**config.mk**
```make
export PLATFORM = ihp-sg13g2
export DESIGN_NAME = arb_rr4_decode
export DESIGN_NICKNAME = d
export VERILOG_FILES = /design/src/rtl/arb_rr4_decode.sv
export SDC_FILE = /design/constraint.sdc
export NUM_CORES = 1
export LEC_CHECK = 0
export ABC_CLOCK_PERIOD_IN_PS = 1300
export BUFFER_PORTS_ARGS = -buffer_cell sg13g2_buf_4
export CELL_PAD_IN_SITES_DETAIL_PLACEMENT = 1
export CELL_PAD_IN_SITES_GLOBAL_PLACEMENT = 1
export CORE_UTILIZATION = 45
export CTS_CLUSTER_DIAMETER = 50
export CTS_CLUSTER_SIZE = 8
export DETAILED_ROUTE_END_ITERATION = 7
export GPL_TIMING_DRIVEN = 0
export PLACE_DENSITY = 0.89
export SLEW_MARGIN = 10
export SYNTH_ARGS = -nofsm -noshare
export SYNTH_HDL_FRONTEND = slang
export SYNTH_SLANG_ARGS = --single-unit
```
**constraint.sdc**
```tcl
create_clock -name clk -period 1.3 [get_ports clk]
set_input_delay 0.065 -clock clk [delete_from_list [all_inputs] [get_ports clk]]
set_output_delay 0.065 -clock clk [all_outputs]
set_load 0.01 [all_outputs]
```
**src/rtl/arb_rr4_decode.sv**
```systemverilog
// 4-requester round-robin arbiter with bounded hold, disable, and registered one-hot grant.
// Optional grant counter output enabled by defining ARB_GRANT_CNT_EN.
module arb_rr4_decode #(
  parameter int unsigned MAX_HOLD = 8
) (
  input  logic       clk,
  input  logic       rst,
  input  logic       dis,
  input  logic [3:0] req,
  output logic [3:0] grant,
  output logic [1:0] grant_id,
  output logic       grant_vld
`ifdef ARB_GRANT_CNT_EN
  ,
  output logic [15:0] grant_cnt
`endif
);

  typedef enum logic {IDLE = 1'b0, BUSY = 1'b1} state_t;

  localparam logic [7:0] HOLD_LIM = 8'(MAX_HOLD);
  localparam bit         HOLD_EN  = (MAX_HOLD != 0);

  state_t     state, nxt_state;
  logic [1:0] last_id, nxt_last;
  logic [7:0] hold_cnt, nxt_hold;
  logic [1:0] nxt_id;
  logic       nxt_vld;
  logic [3:0] nxt_grant;
  logic [3:0] cand;
  logic       timeout, release_own, new_grant;

  // Smallest rotation offset (1..4) from last wins; offset 4 is the last owner itself.
  function automatic logic [1:0] rr_pick(input logic [3:0] c, input logic [1:0] last);
    logic [1:0] idx;
    rr_pick = last;
    for (int k = 4; k >= 1; k--) begin
      idx = last + 2'(k);
      if (c[idx]) rr_pick = idx;
    end
  endfunction

  always_comb begin
    nxt_state   = state;
    nxt_id      = grant_id;
    nxt_vld     = grant_vld;
    nxt_last    = last_id;
    nxt_hold    = hold_cnt;
    new_grant   = 1'b0;
    cand        = req & ~(4'b0001 << grant_id);
    timeout     = HOLD_EN && (hold_cnt == HOLD_LIM);
    release_own = !req[grant_id] || timeout;
    case (state)
      IDLE: begin
        nxt_id  = 2'd0;
        nxt_vld = 1'b0;
        if (!dis && req != 4'b0000) begin
          nxt_state = BUSY;
          nxt_id    = rr_pick(req, last_id);
          nxt_vld   = 1'b1;
          nxt_hold  = 8'd1;
          new_grant = 1'b1;
        end
      end
      BUSY: begin
        if (dis) begin
          nxt_state = IDLE;
          nxt_id    = 2'd0;
          nxt_vld   = 1'b0;
          nxt_last  = grant_id;
          nxt_hold  = 8'd0;
        end else if (release_own) begin
          nxt_last = grant_id;
          if (cand != 4'b0000) begin
            nxt_id    = rr_pick(cand, grant_id);
            nxt_hold  = 8'd1;
            new_grant = 1'b1;
          end else if (timeout && req[grant_id]) begin
            // Sole requester timed out: re-grant in place, output unchanged.
            nxt_hold  = 8'd1;
            new_grant = 1'b1;
          end else begin
            nxt_state = IDLE;
            nxt_id    = 2'd0;
            nxt_vld   = 1'b0;
            nxt_hold  = 8'd0;
          end
        end else if (hold_cnt != 8'hFF) begin
          nxt_hold = hold_cnt + 8'd1;
        end
      end
      default: nxt_state = IDLE;
    endcase
  end

  for (genvar i = 0; i < 4; i++) begin : g_dec
    assign nxt_grant[i] = nxt_vld && (nxt_id == 2'(i));
  end

  always_ff @(posedge clk) begin
    if (rst) begin
      state     <= IDLE;
      grant     <= 4'b0000;
      grant_id  <= 2'd0;
      grant_vld <= 1'b0;
      last_id   <= 2'd3;
      hold_cnt  <= 8'd0;
    end else begin
      state     <= nxt_state;
      grant     <= nxt_grant;
      grant_id  <= nxt_id;
      grant_vld <= nxt_vld;
      last_id   <= nxt_last;
      hold_cnt  <= nxt_hold;
    end
  end

`ifdef ARB_GRANT_CNT_EN
  always_ff @(posedge clk) begin
    if (rst)                                   grant_cnt <= 16'd0;
    else if (new_grant && grant_cnt != 16'hFFFF) grant_cnt <= grant_cnt + 16'd1;
  end
`else
  logic unused_new_grant;
  assign unused_new_grant = new_grant;
`endif

endmodule

```
## Word-level counts from Yosys, hierarchy flattened

Cells that the tools add are included.

| storage, ports and cells | value |
|---|---|
| word-level logic and storage cells | 92 |
| input bits | 7 |
| output and inout port bits | 7 |
| flip-flop bits (word level) | 18 |

| cells by class | value |
|---|---|
| add/subtract/negate cells | 7 |
| bitwise logic cells | 3 |
| reduce and logical (&&, ||, !) cells | 15 |
| equal/unequal tests | 7 |
| shift operators | 1 |
| multiplexer cells | 46 |
| $lt $le $gt $ge | 7 |

Operators with widths:

| kind | count |
|---|---|
| 8-bit two-way mux | 4 |
| 2-bit two-way mux | 13 |
| 2-bit by 3-bit < comparator with 1-bit output (second input constant) | 7 |
| 1-bit two-way mux | 18 |
| 8-bit one-hot mux with 2 select lines | 1 |
| 1-bit binary-select mux with 2-bit select | 7 |
| 2-bit adder (second input constant) | 4 |
| 8-bit by 1-bit adder with 8-bit output (second input constant) | 1 |
| 8-bit by 4-bit equality test with 1-bit output (second input constant) | 1 |
| 8-bit inequality test (second input constant) | 1 |
| 4-bit nonzero test | 2 |
| 1-bit logical AND | 6 |
| 2-bit by 1-bit adder with 2-bit output (second input constant) | 2 |
| 4-bit bitwise AND | 1 |
| 2-bit equality test (second input constant) | 2 |
| 4-bit by 2-bit inequality test with 1-bit output (second input constant) | 1 |
| 4-bit NOT | 1 |
| 1-bit one-hot mux with 2 select lines | 2 |
| 2-bit one-hot mux with 2 select lines | 1 |
| 2-bit AND reduction | 2 |
| 1-bit by 2-bit << shifter with 4-bit output (first input constant) | 1 |
| 2-bit by 1-bit equality test with 1-bit output (second input constant) | 1 |
| 1-bit zero test | 2 |
| 2-bit zero test | 1 |
| 4 further kinds | 4 |

## Logic depth before layout (Yosys ltp)

Gate-level depths: netlist (run 1).

| logic depth | value |
|---|---|
| depth after elaboration | 14 |
| gate-level depth with buffers | 7 |
| gate-level depth less buffers | 6 |

## Worst setup path after synthesis (run 1)

No wires, ideal clock.

| path | value |
|---|---|
| path type | reg-to-reg |
| from | register hold_cnt[0] |
| to | register grant[0] |
| required time | 1.182 ns |
| buffers on the path | 0 |
| library setup time | 0.118 ns |
| arrival time | 1.119 ns |
| stages on the path, launching flop included | 7 |
| setup slack | 0.063 ns |
| clock period less this slack | 1.237 ns |
| cell sequence | dfrbpq_1 > nor4_2 > nand4_1 > nor4_2 > o21ai_1 > a22oi_1 > and3_1 |

| on the way | value |
|---|---|
| cells in the longest elaborated chain, start to end | 9 |
| elaborated cells between the ends (all ways) | 15 |
| classes of those cells | 1 x eq/ne; 10 x mux; 4 x reduce/logical |

RTL lines:

| element | line | text |
|---|---|---|
| from (decl) | 26 | `logic [7:0] hold_cnt, nxt_hold;` |
| from (signal assigned) | 114 | `hold_cnt <= nxt_hold;` |
| 8-bit by 4-bit equality test with 1-bit output (*) | 51 | `timeout = HOLD_EN && (hold_cnt == HOLD_LIM);` |
| 1-bit logical AND | 78 | `end else if (timeout && req[grant_id]) begin` |
| 2-bit two-way mux | 78 |  |
| 2-bit two-way mux | 74 | `if (cand != 4'b0000) begin` |
| 2-bit two-way mux | 72 | `end else if (release_own) begin` |
| 2-bit two-way mux | 66 | `if (dis) begin` |
| 2-bit one-hot mux with 2 select lines | 53 | `case (state)` |
| 2-bit zero test | 97 | `assign nxt_grant[i] = nxt_vld && (nxt_id == 2'(i));` |
| 1-bit logical AND (*) | 97 |  |
| to (signal assigned) | 110 | `grant <= nxt_grant;` |
| to (decl) | 10 | `output logic [3:0] grant,` |

Every way passes the cells marked *; elsewhere a longest branch is shown, timed or not.
A chain may end at the register's enable or synchronous reset.

## Worst setup path after layout (run 1)

| path | value |
|---|---|
| from | register hold_cnt[6] |
| to | register grant[2] |

| on the way | value |
|---|---|
| cells in the longest elaborated chain, start to end | 9 |
| elaborated cells between the ends (all ways) | 15 |
| classes of those cells | 2 x eq/ne; 10 x mux; 3 x reduce/logical |

RTL lines:

| element | line |
|---|---|
| 8-bit by 4-bit equality test with 1-bit output (*) | 51 |
| 1-bit logical AND | 78 |
| 2-bit two-way mux | 78 |
| 2-bit two-way mux | 74 |
| 2-bit two-way mux | 72 |
| 2-bit two-way mux | 66 |
| 2-bit one-hot mux with 2 select lines | 53 |
| 2-bit equality test | 97 |
| 1-bit logical AND (*) | 97 |

Marks and branches as above.

==> results of run 1 <==
-- logic make-up after synthesis --
| family | after synthesis |
|---|---|
| flip-flops | 18 |
| AO/OA/AOI/OAI | 29 |
| other | 1 |
| AND/OR/NAND/NOR | 77 |
| multiplexers | 6 |
| buffers and inverters | 16 |
-- power groups by stage --
stage / Clock, W / Combinational [W] / Sequential, W
2_1_floorplan: 0 / 0.0000991 / 0.000783
3_3_place_gp: 0 / 0.000142 / 0.000784
3_5_place_dp: 0 / 0.000154 / 0.000785
4_1_cts: 0.000213 / 0.000167 / 0.000774
5_1_grt: 0.000239 / 0.000207 / 0.000774
6_report: 0.000210 / 0.000188 / 0.000774
-- metrics by stage --
step / hold WS [ns] / setup WS [ns] / cell area, um2 / power, W / instances
5_1_grt: 0.002246 / -0.3034 / 2854 / 0.001220 / 212
3_3_place_gp: 0.2261 / -0.09261 / 2462 / 0.0009265 / 176
2_1_floorplan: 0.1296 / 0.06311 / 2288 / 0.0008825 / 164
6_report: 0.01726 / -0.1957 / 2854 / 0.001172 / 212
3_5_place_dp: 0.2277 / -0.1837 / 2513 / 0.0009394 / 183
4_1_cts: 0.01396 / -0.003208 / 2691 / 0.001153 / 200
-- state kept, by name, indices dropped and copies added (netlist names) --
register   count
grant_vld      1
grant          4
hold_cnt       8
grant_id       2
state          1
last_id        2
-- area by class of cell --
class | count | area share, %
Multi-Input combinational cell | 112 | 42.09
Sequential cell | 18 | 31.47
Timing Repair Buffer | 42 | 15.26
Tie cell | 18 | 4.577
Buffer | 6 | 2.861
Inverter | 9 | 1.780
Clock buffer | 5 | 1.589
Clock inverter | 2 | 0.3814
-- layer usage --
| metal | wire (um) | vias up | part of all wire [%] | global-route usage, % |
|---|---|---|---|---|
| Metal3 | 1802 | 70 | 34 | 7.775 |
| Metal1 | - | 645 | - | - |
| Metal4 | 456 | 0 | 8.6 | 0.2241 |
| Metal5 | 0 | - | 0 | 0 |
| Metal2 | 3031 | 579 | 57 | 19.72 |
-- worst max-delay path by stage --
stage | startpoint | to | slack (ns) | cells after the start
floorplan | hold_cnt[0] | grant[0] | 0.06 | 6
global placement | hold_cnt[0] | grant[1] | -0.09 | 6
detailed placement | hold_cnt[0] | grant[0] | -0.18 | 6
CTS | hold_cnt[0] | grant[0] | -0.003 | 7
global route | hold_cnt[6] | grant_id[1] | -0.30 | 8
finish | hold_cnt[6] | grant[2] | -0.20 | 7
-- worst max-delay path, delay by kind of cell (launching register included) --
family	cells	cell delay (ns)
AND/OR/NAND/NOR	4	0.63
flip-flops	1	0.22
buffers and inverters	1	0.11
AO/OA/AOI/OAI	2	0.40
-- synth_stat cells (all sizes together) --
cell type  number
o21ai           6
nor2           17
nor3            8
and4            1
mux4            1
or2             4
a22oi           3
buf             7
or3             1
and3            5
nand2           6
a21oi          15
nand4           4
and2            6
nand2b          8
nor2b           8
dfrbpq         18
tiehi           1
inv             9
a221oi          4
mux2            5
nand3           3
a21o            1
nor4            6
-- what timing repair did --
action | 4_1_cts | 5_1_grt
hold buffers | 0 | 0
resized for setup | 12 | 14
setup buffers | 10 | 13
endpoints found under the setup margin | 12 | 13
cloned | 0 | 0
pin swaps | 9 | 9
==> flow_summary_export.csv, run 1 <==
group,metric,value,unit
run_status,run_status,"finished with violations",
run_status,violations,"negative setup slack",
sta,rsz0062_at_grt,"true",
die,dieHeight,104.4,um
place,post-dp-hpwl,3.506,mm
final_layout,n_antenna_cell,0,
global_route,antenna_found_initial,0,
clocking,numCtsBuffers,5,
pwr,peakVddDrop,3025,uV
synth,synthCells,147,
global_route,grt_use_total,6.521,%
final_layout,seqCellArea,898.1,um2
route,wire_per_inst,24.96,um
synth,synth_area_leaders,"dfrbpq_1 41%, a21oi_1 6.3%, nor2_1 5.7%, mux2_1 3.4%, nand2b_1 3.4%",
critical_path,crit_type,"reg -> reg",
die,taps,0,
synth,synth_compound_area_share,13.57,%
die,rows,17,
sta,finalHoldViolations,0,
critical_path,regToRegSetupSlack,-0.20,ns
die,core-area,0.004411,mm2
run,cap_violations,0,
critical_path,crit_top_cell,"nor4_2",
place,numPortBuffers,12,
route,routed-via-count,1294,
pwr,power_leakage,86.29,nW
hold_path,min-delay-start,"rst",
sta,fin_crit_sh,115.1,%
route,ant_nets,0,
hold_path,hp-class,"in -> reg",
sta,setup_tns,-0.9358,ns
die,die_area,0.01089,mm2
final_layout,multiInputGateArea,0.001201,mm2
critical_path,slowest_delay,0.22,ns
synth,synthSimpleGateAreaFrac,33.61,%
final_layout,drive_above_1_share,22.64,%
sta,tightest_slew,0.2507,ns
clocking,clkTransAtPathRegs,0.06,ns
route,drt_first_pass_iters,4,
final_layout,mostFrequentLayoutCells,"27 x buf_1, 18 x tiehi, 16 x buf_4",
pwr,combPwrFrac,16.0,%
critical_path,crit_fanout,4,
clocking,cts-root-buf,"buf_2",
critical_path,end_kind,"flip-flop",
sta,period_minus_slack,1.496,ns
critical_path,r2r-end,"grant[2]",
sta,setup_viol,9,
final_layout,mostFrequentLayoutCell,"buf_1",
place,gp_congestion,0.4515,
critical_path,slowest_stage,"dfrbpq_2",
hold_path,hold_depth,2,
clocking,clockBufferDepth,2,
global_route,overflow,0,
synth,yosysTopAreaCell,"dfrbpq_1",
synth,yosysTopAreaCellShare,40.74,%
hold_path,hold_path_end,"state",
synth,synth.area.mux_share,6.036,%
die,dieWidth,104.4,um
route,drtIter0Drc,95,
global_route,grt_pass1_vias,1238,
global_route,grt_max_degree,9,
sta,maxSlewHeadroom,90.00,%
clocking,cts_sinks,18,
pwr,switching_share,20.54,%
sta,finalMaxSlewViolations,0,
clocking,htree_levels,2,
synth,avgSynthCellArea,14.73,um2
synth,synth-xor-area-share,0,%
synth,synth.distinct_cells,29,
synth,ys_seq_elements,18,
pwr,power_switching,0.0002407,W
critical_path,cp-start-kind,"flip-flop",
critical_path,rr_startpoint,"hold_cnt[6]",
clocking,clk_latency,0.20,ns
sta,max_clock_freq,0.6686,GHz
critical_path,path_cells,"nor4_2 -> nand4_1 -> buf_4 -> nor4_2 -> o21ai_1 -> a21o_1 -> nor3_2",
synth,yosysWarnings,1,
final_layout,post-route-util,64.71,%
final_layout,area_growth,31.85,%
sta,worst_slack,-0.1957,ns
route,drt_wl_total,5.291,mm
die,initial_utilization,49.07,%
critical_path,worstRegToRegCells,7,
die,ios,14,
synth,seq_area_frac_synth,40.74,%
pwr,power_density,410.7,mW/mm2
pwr,power_frac_clock,17.9,%
route,drc,0,
synth,synth_comb_area_leader,"simple AND/OR/NAND/NOR gates",
final_layout,fillers,318,
global_route,grt_pass1_wl,7.819,mm
final_layout,nets,219,
sta,drv_fanout,0,
critical_path,critical_path_arrival,1.56,ns
pwr,intPower,0.0009312,W
synth,synthesis.area,0.002165,mm2
critical_path,required,1.36,ns
sta,clock_skew,0.009777,ns
clocking,cts_tree,"done",
route,vias_per_cell,6.104,
pwr,p_seq_share,66.0,%
Note: power is estimated with default switching activity, not from simulation.
==> run 2: changes to the inputs <==
==> constraint.sdc (replaced) <==
create_clock -name clk -period 1.3 [get_ports clk]
set_input_delay 0.26 -clock clk [delete_from_list [all_inputs] [get_ports clk]]
set_output_delay 0.26 -clock clk [all_outputs]
set_load 0.01 [all_outputs]
==> run 2 against run 1 <==
  * The run still ends with negative setup slack unresolved
  * Final area up 1.1%
  * Clock power grew 3%
  * Largest power group unchanged
  * Largest cell class unchanged
  * Critical path type unchanged
  * Worst setup slack better by 0.10 ns
  * Register-to-register slack better by 0.10 ns
  * Critical endpoint is now grant[1]
==> flow_summary_export.csv, run 2 (synthesized netlist as in run 1, its figures left out) <==
group,metric,value,unit
place,gp_congestion,0.4515,
clocking,clockBufferDepth,2,
final_layout,mostFrequentLayoutCell,"buf_1",
pwr,peakVddDrop,3480,uV
global_route,grt.metal2_usage,19.68,%
sta,fin_crit_sh,107.4,%
global_route,gr-usage-metal3,7.808,%
die,dieHeight,104.4,um
sta,setup_viol,5,
place,preCtsSetupSlack,-0.3563,ns
pwr,power_density,411.2,mW/mm2
run,cap_violations,0,
sta,holdWs,0.2159,ns
final_layout,post-route-util,65.45,%
die,ios,14,
final_layout,n_antenna_cell,0,
clocking,htree_levels,2,
route,drt_first_pass_iters,4,
critical_path,crit_fanout,8,
die,initial_utilization,49.07,%
place,post-dp-hpwl,3.506,mm
critical_path,path_cells,"buf_4 -> buf_8 -> inv_2 -> nor4_2 -> nor4_2 -> buf_1 -> o21ai_1 -> a21o_1 -> and3_1",
global_route,overflow,0,
clocking,cts-root-buf,"buf_2",
clocking,numCtsBuffers,5,
critical_path,critical_path_arrival,1.47,ns
sta,worst_slack,-0.09613,ns
critical_path,slowest_delay,0.21,ns
clocking,clkTransAtPathRegs,0.07,ns
critical_path,crit_type,"reg -> reg",
final_layout,drive_above_1_share,25.71,%
route,ant_nets,0,
global_route,grt_max_degree,9,
die,dieWidth,104.4,um
hold_path,hold_depth,2,
sta,rsz0062_at_grt,"true",
global_route,grt_pass1_vias,1237,
global_route,grt-busiest-layer,"Metal2",
die,taps,0,
route,drc,0,
hold_path,hold_path_end,"state",
final_layout,largestRegisters,"hold_cnt: 8 flops, grant: 4 flops",
critical_path,slowest_stage,"dfrbpq_2",
route,routedLengthmetal2,3.191,mm
route,drt_wl_total,5.272,mm
route,wl_metal3,1.850,mm
critical_path,regToRegSetupSlack,-0.1,ns
critical_path,r2r-end,"grant[1]",
run_status,run_status,"finished with violations",
die,rows,17,
sta,max_clock_freq,0.7163,GHz
route,drtIter0Drc,105,
route,wire_per_inst,25.10,um
sta,clock_skew,0.01480,ns
hold_path,hp-class,"in -> reg",
critical_path,cp-start-kind,"flip-flop",
clocking,cts_tree,"done",
hold_path,min-delay-start,"rst",
global_route,use_metal4,0.2241,%
clocking,clk_latency,0.21,ns
critical_path,worstRegToRegCells,9,
clocking,cts_sinks,18,
critical_path,crit_top_cell,"nor4_2",
sta,finalMaxSlewViolations,0,
pwr,power_leakage,87.45,nW
pwr,finalPower,0.001187,W
final_layout,area_growth,33.36,%
sta,period_minus_slack,1.396,ns
critical_path,end_kind,"flip-flop",
die,die_area,0.01089,mm2
final_layout,largest_reg_flops,8,
critical_path,rr_startpoint,"grant_id[1]",
clocking,hold_buffers,0,
final_layout,nets,217,
die,core-area,0.004411,mm2
sta,tightest_slew,0.2033,ns
place,numPortBuffers,12,
sta,finalHoldViolations,0,
global_route,antenna_found_initial,0,
sta,drv_fanout,0,
route,wl_metal4,230,um
run_status,violations,"negative setup slack",
final_layout,regMostFlops,"hold_cnt",
global_route,grt_pass1_wl,7.819,mm
route,vias_per_cell,6.252,
critical_path,required,1.37,ns
final_layout,mostFrequentLayoutCells,"19 x buf_1, 18 x buf_4, 18 x tiehi",
sta,maxSlewHeadroom,91.89,%
route,routed-via-count,1313,
final_layout,fillers,307,
global_route,grt_use_total,6.521,%
==> run 2: cell count changes in the layout (fill, tap and decap cells not counted), sizes merged <==
cell / change
buf: -2
==> run 2: worst max path at each step <==
stage	start	to	slack, ns
finish	grant_id[1]	grant[1]	-0.1
floorplan	hold_cnt[0]	grant[0]	0.06
global route	grant_id[1]	grant[1]	-0.17
detailed placement	req[1]	hold_cnt[2]	-0.36
global placement	req[3]	grant[3]	-0.10
CTS	req[3]	grant[2]	-0.009
==> run 2: power by group <==
group | internal, W | switching, W | total [W]
clock | 0.0000812 | 0.000134 | 0.000216
sequential | 0.000762 | 0.0000109 | 0.000773
combinational | 0.0000965 | 0.000102 | 0.000199
total | 0.000940 | 0.000247 | 0.00119
==> run 2: worst max-delay path, delay by kind of cell, from the launching register on <==
kind	cells	cell delay, ns
AO/OA/AOI/OAI	2	0.35
buffers and inverters	4	0.31
flip-flops	1	0.21
AND/OR/NAND/NOR	3	0.39
==> run 2: per-layer routing <==
metal	share of wire (%)	vias to the layer above
Metal3	35	42
Metal2	61	631
Metal1	-	640
Metal4	4.4	0
Metal5	0	-
==> run 2: layout make-up <==
type                    instances  area, um2  share of cell area (%)
repair buffers                 40      457.2                   15.84
tie cells                      18      130.6                   4.525
inverters                       9      50.80                   1.760
plain buffers                   6      81.65                   2.828
clock buffers                   5      45.36                   1.571
clock inverters                 2      10.89                  0.3771
flip-flops and latches         18      894.5                   30.99
multi-input cells             112       1216                   42.11
==> run 2: timing repair <==
| item | in CTS | in global routing |
|---|---|---|
| setup buffers | 10 | 11 |
| pin swaps | 9 | 11 |
| endpoints found under the setup margin | 12 | 13 |
| gates resized for setup | 15 | 17 |
==> run 2: through the flow <==
stage / area (um2) / setup TNS (ns) / std cells
5_1_grt: 2887 / -0.8830 / 210
3_3_place_gp: 2462 / -0.5190 / 176
3_5_place_dp: 2513 / -2.965 / 183
2_1_floorplan: 2288 / 0 / 164
4_1_cts: 2698 / -0.01298 / 200
6_report: 2887 / -0.1761 / 210
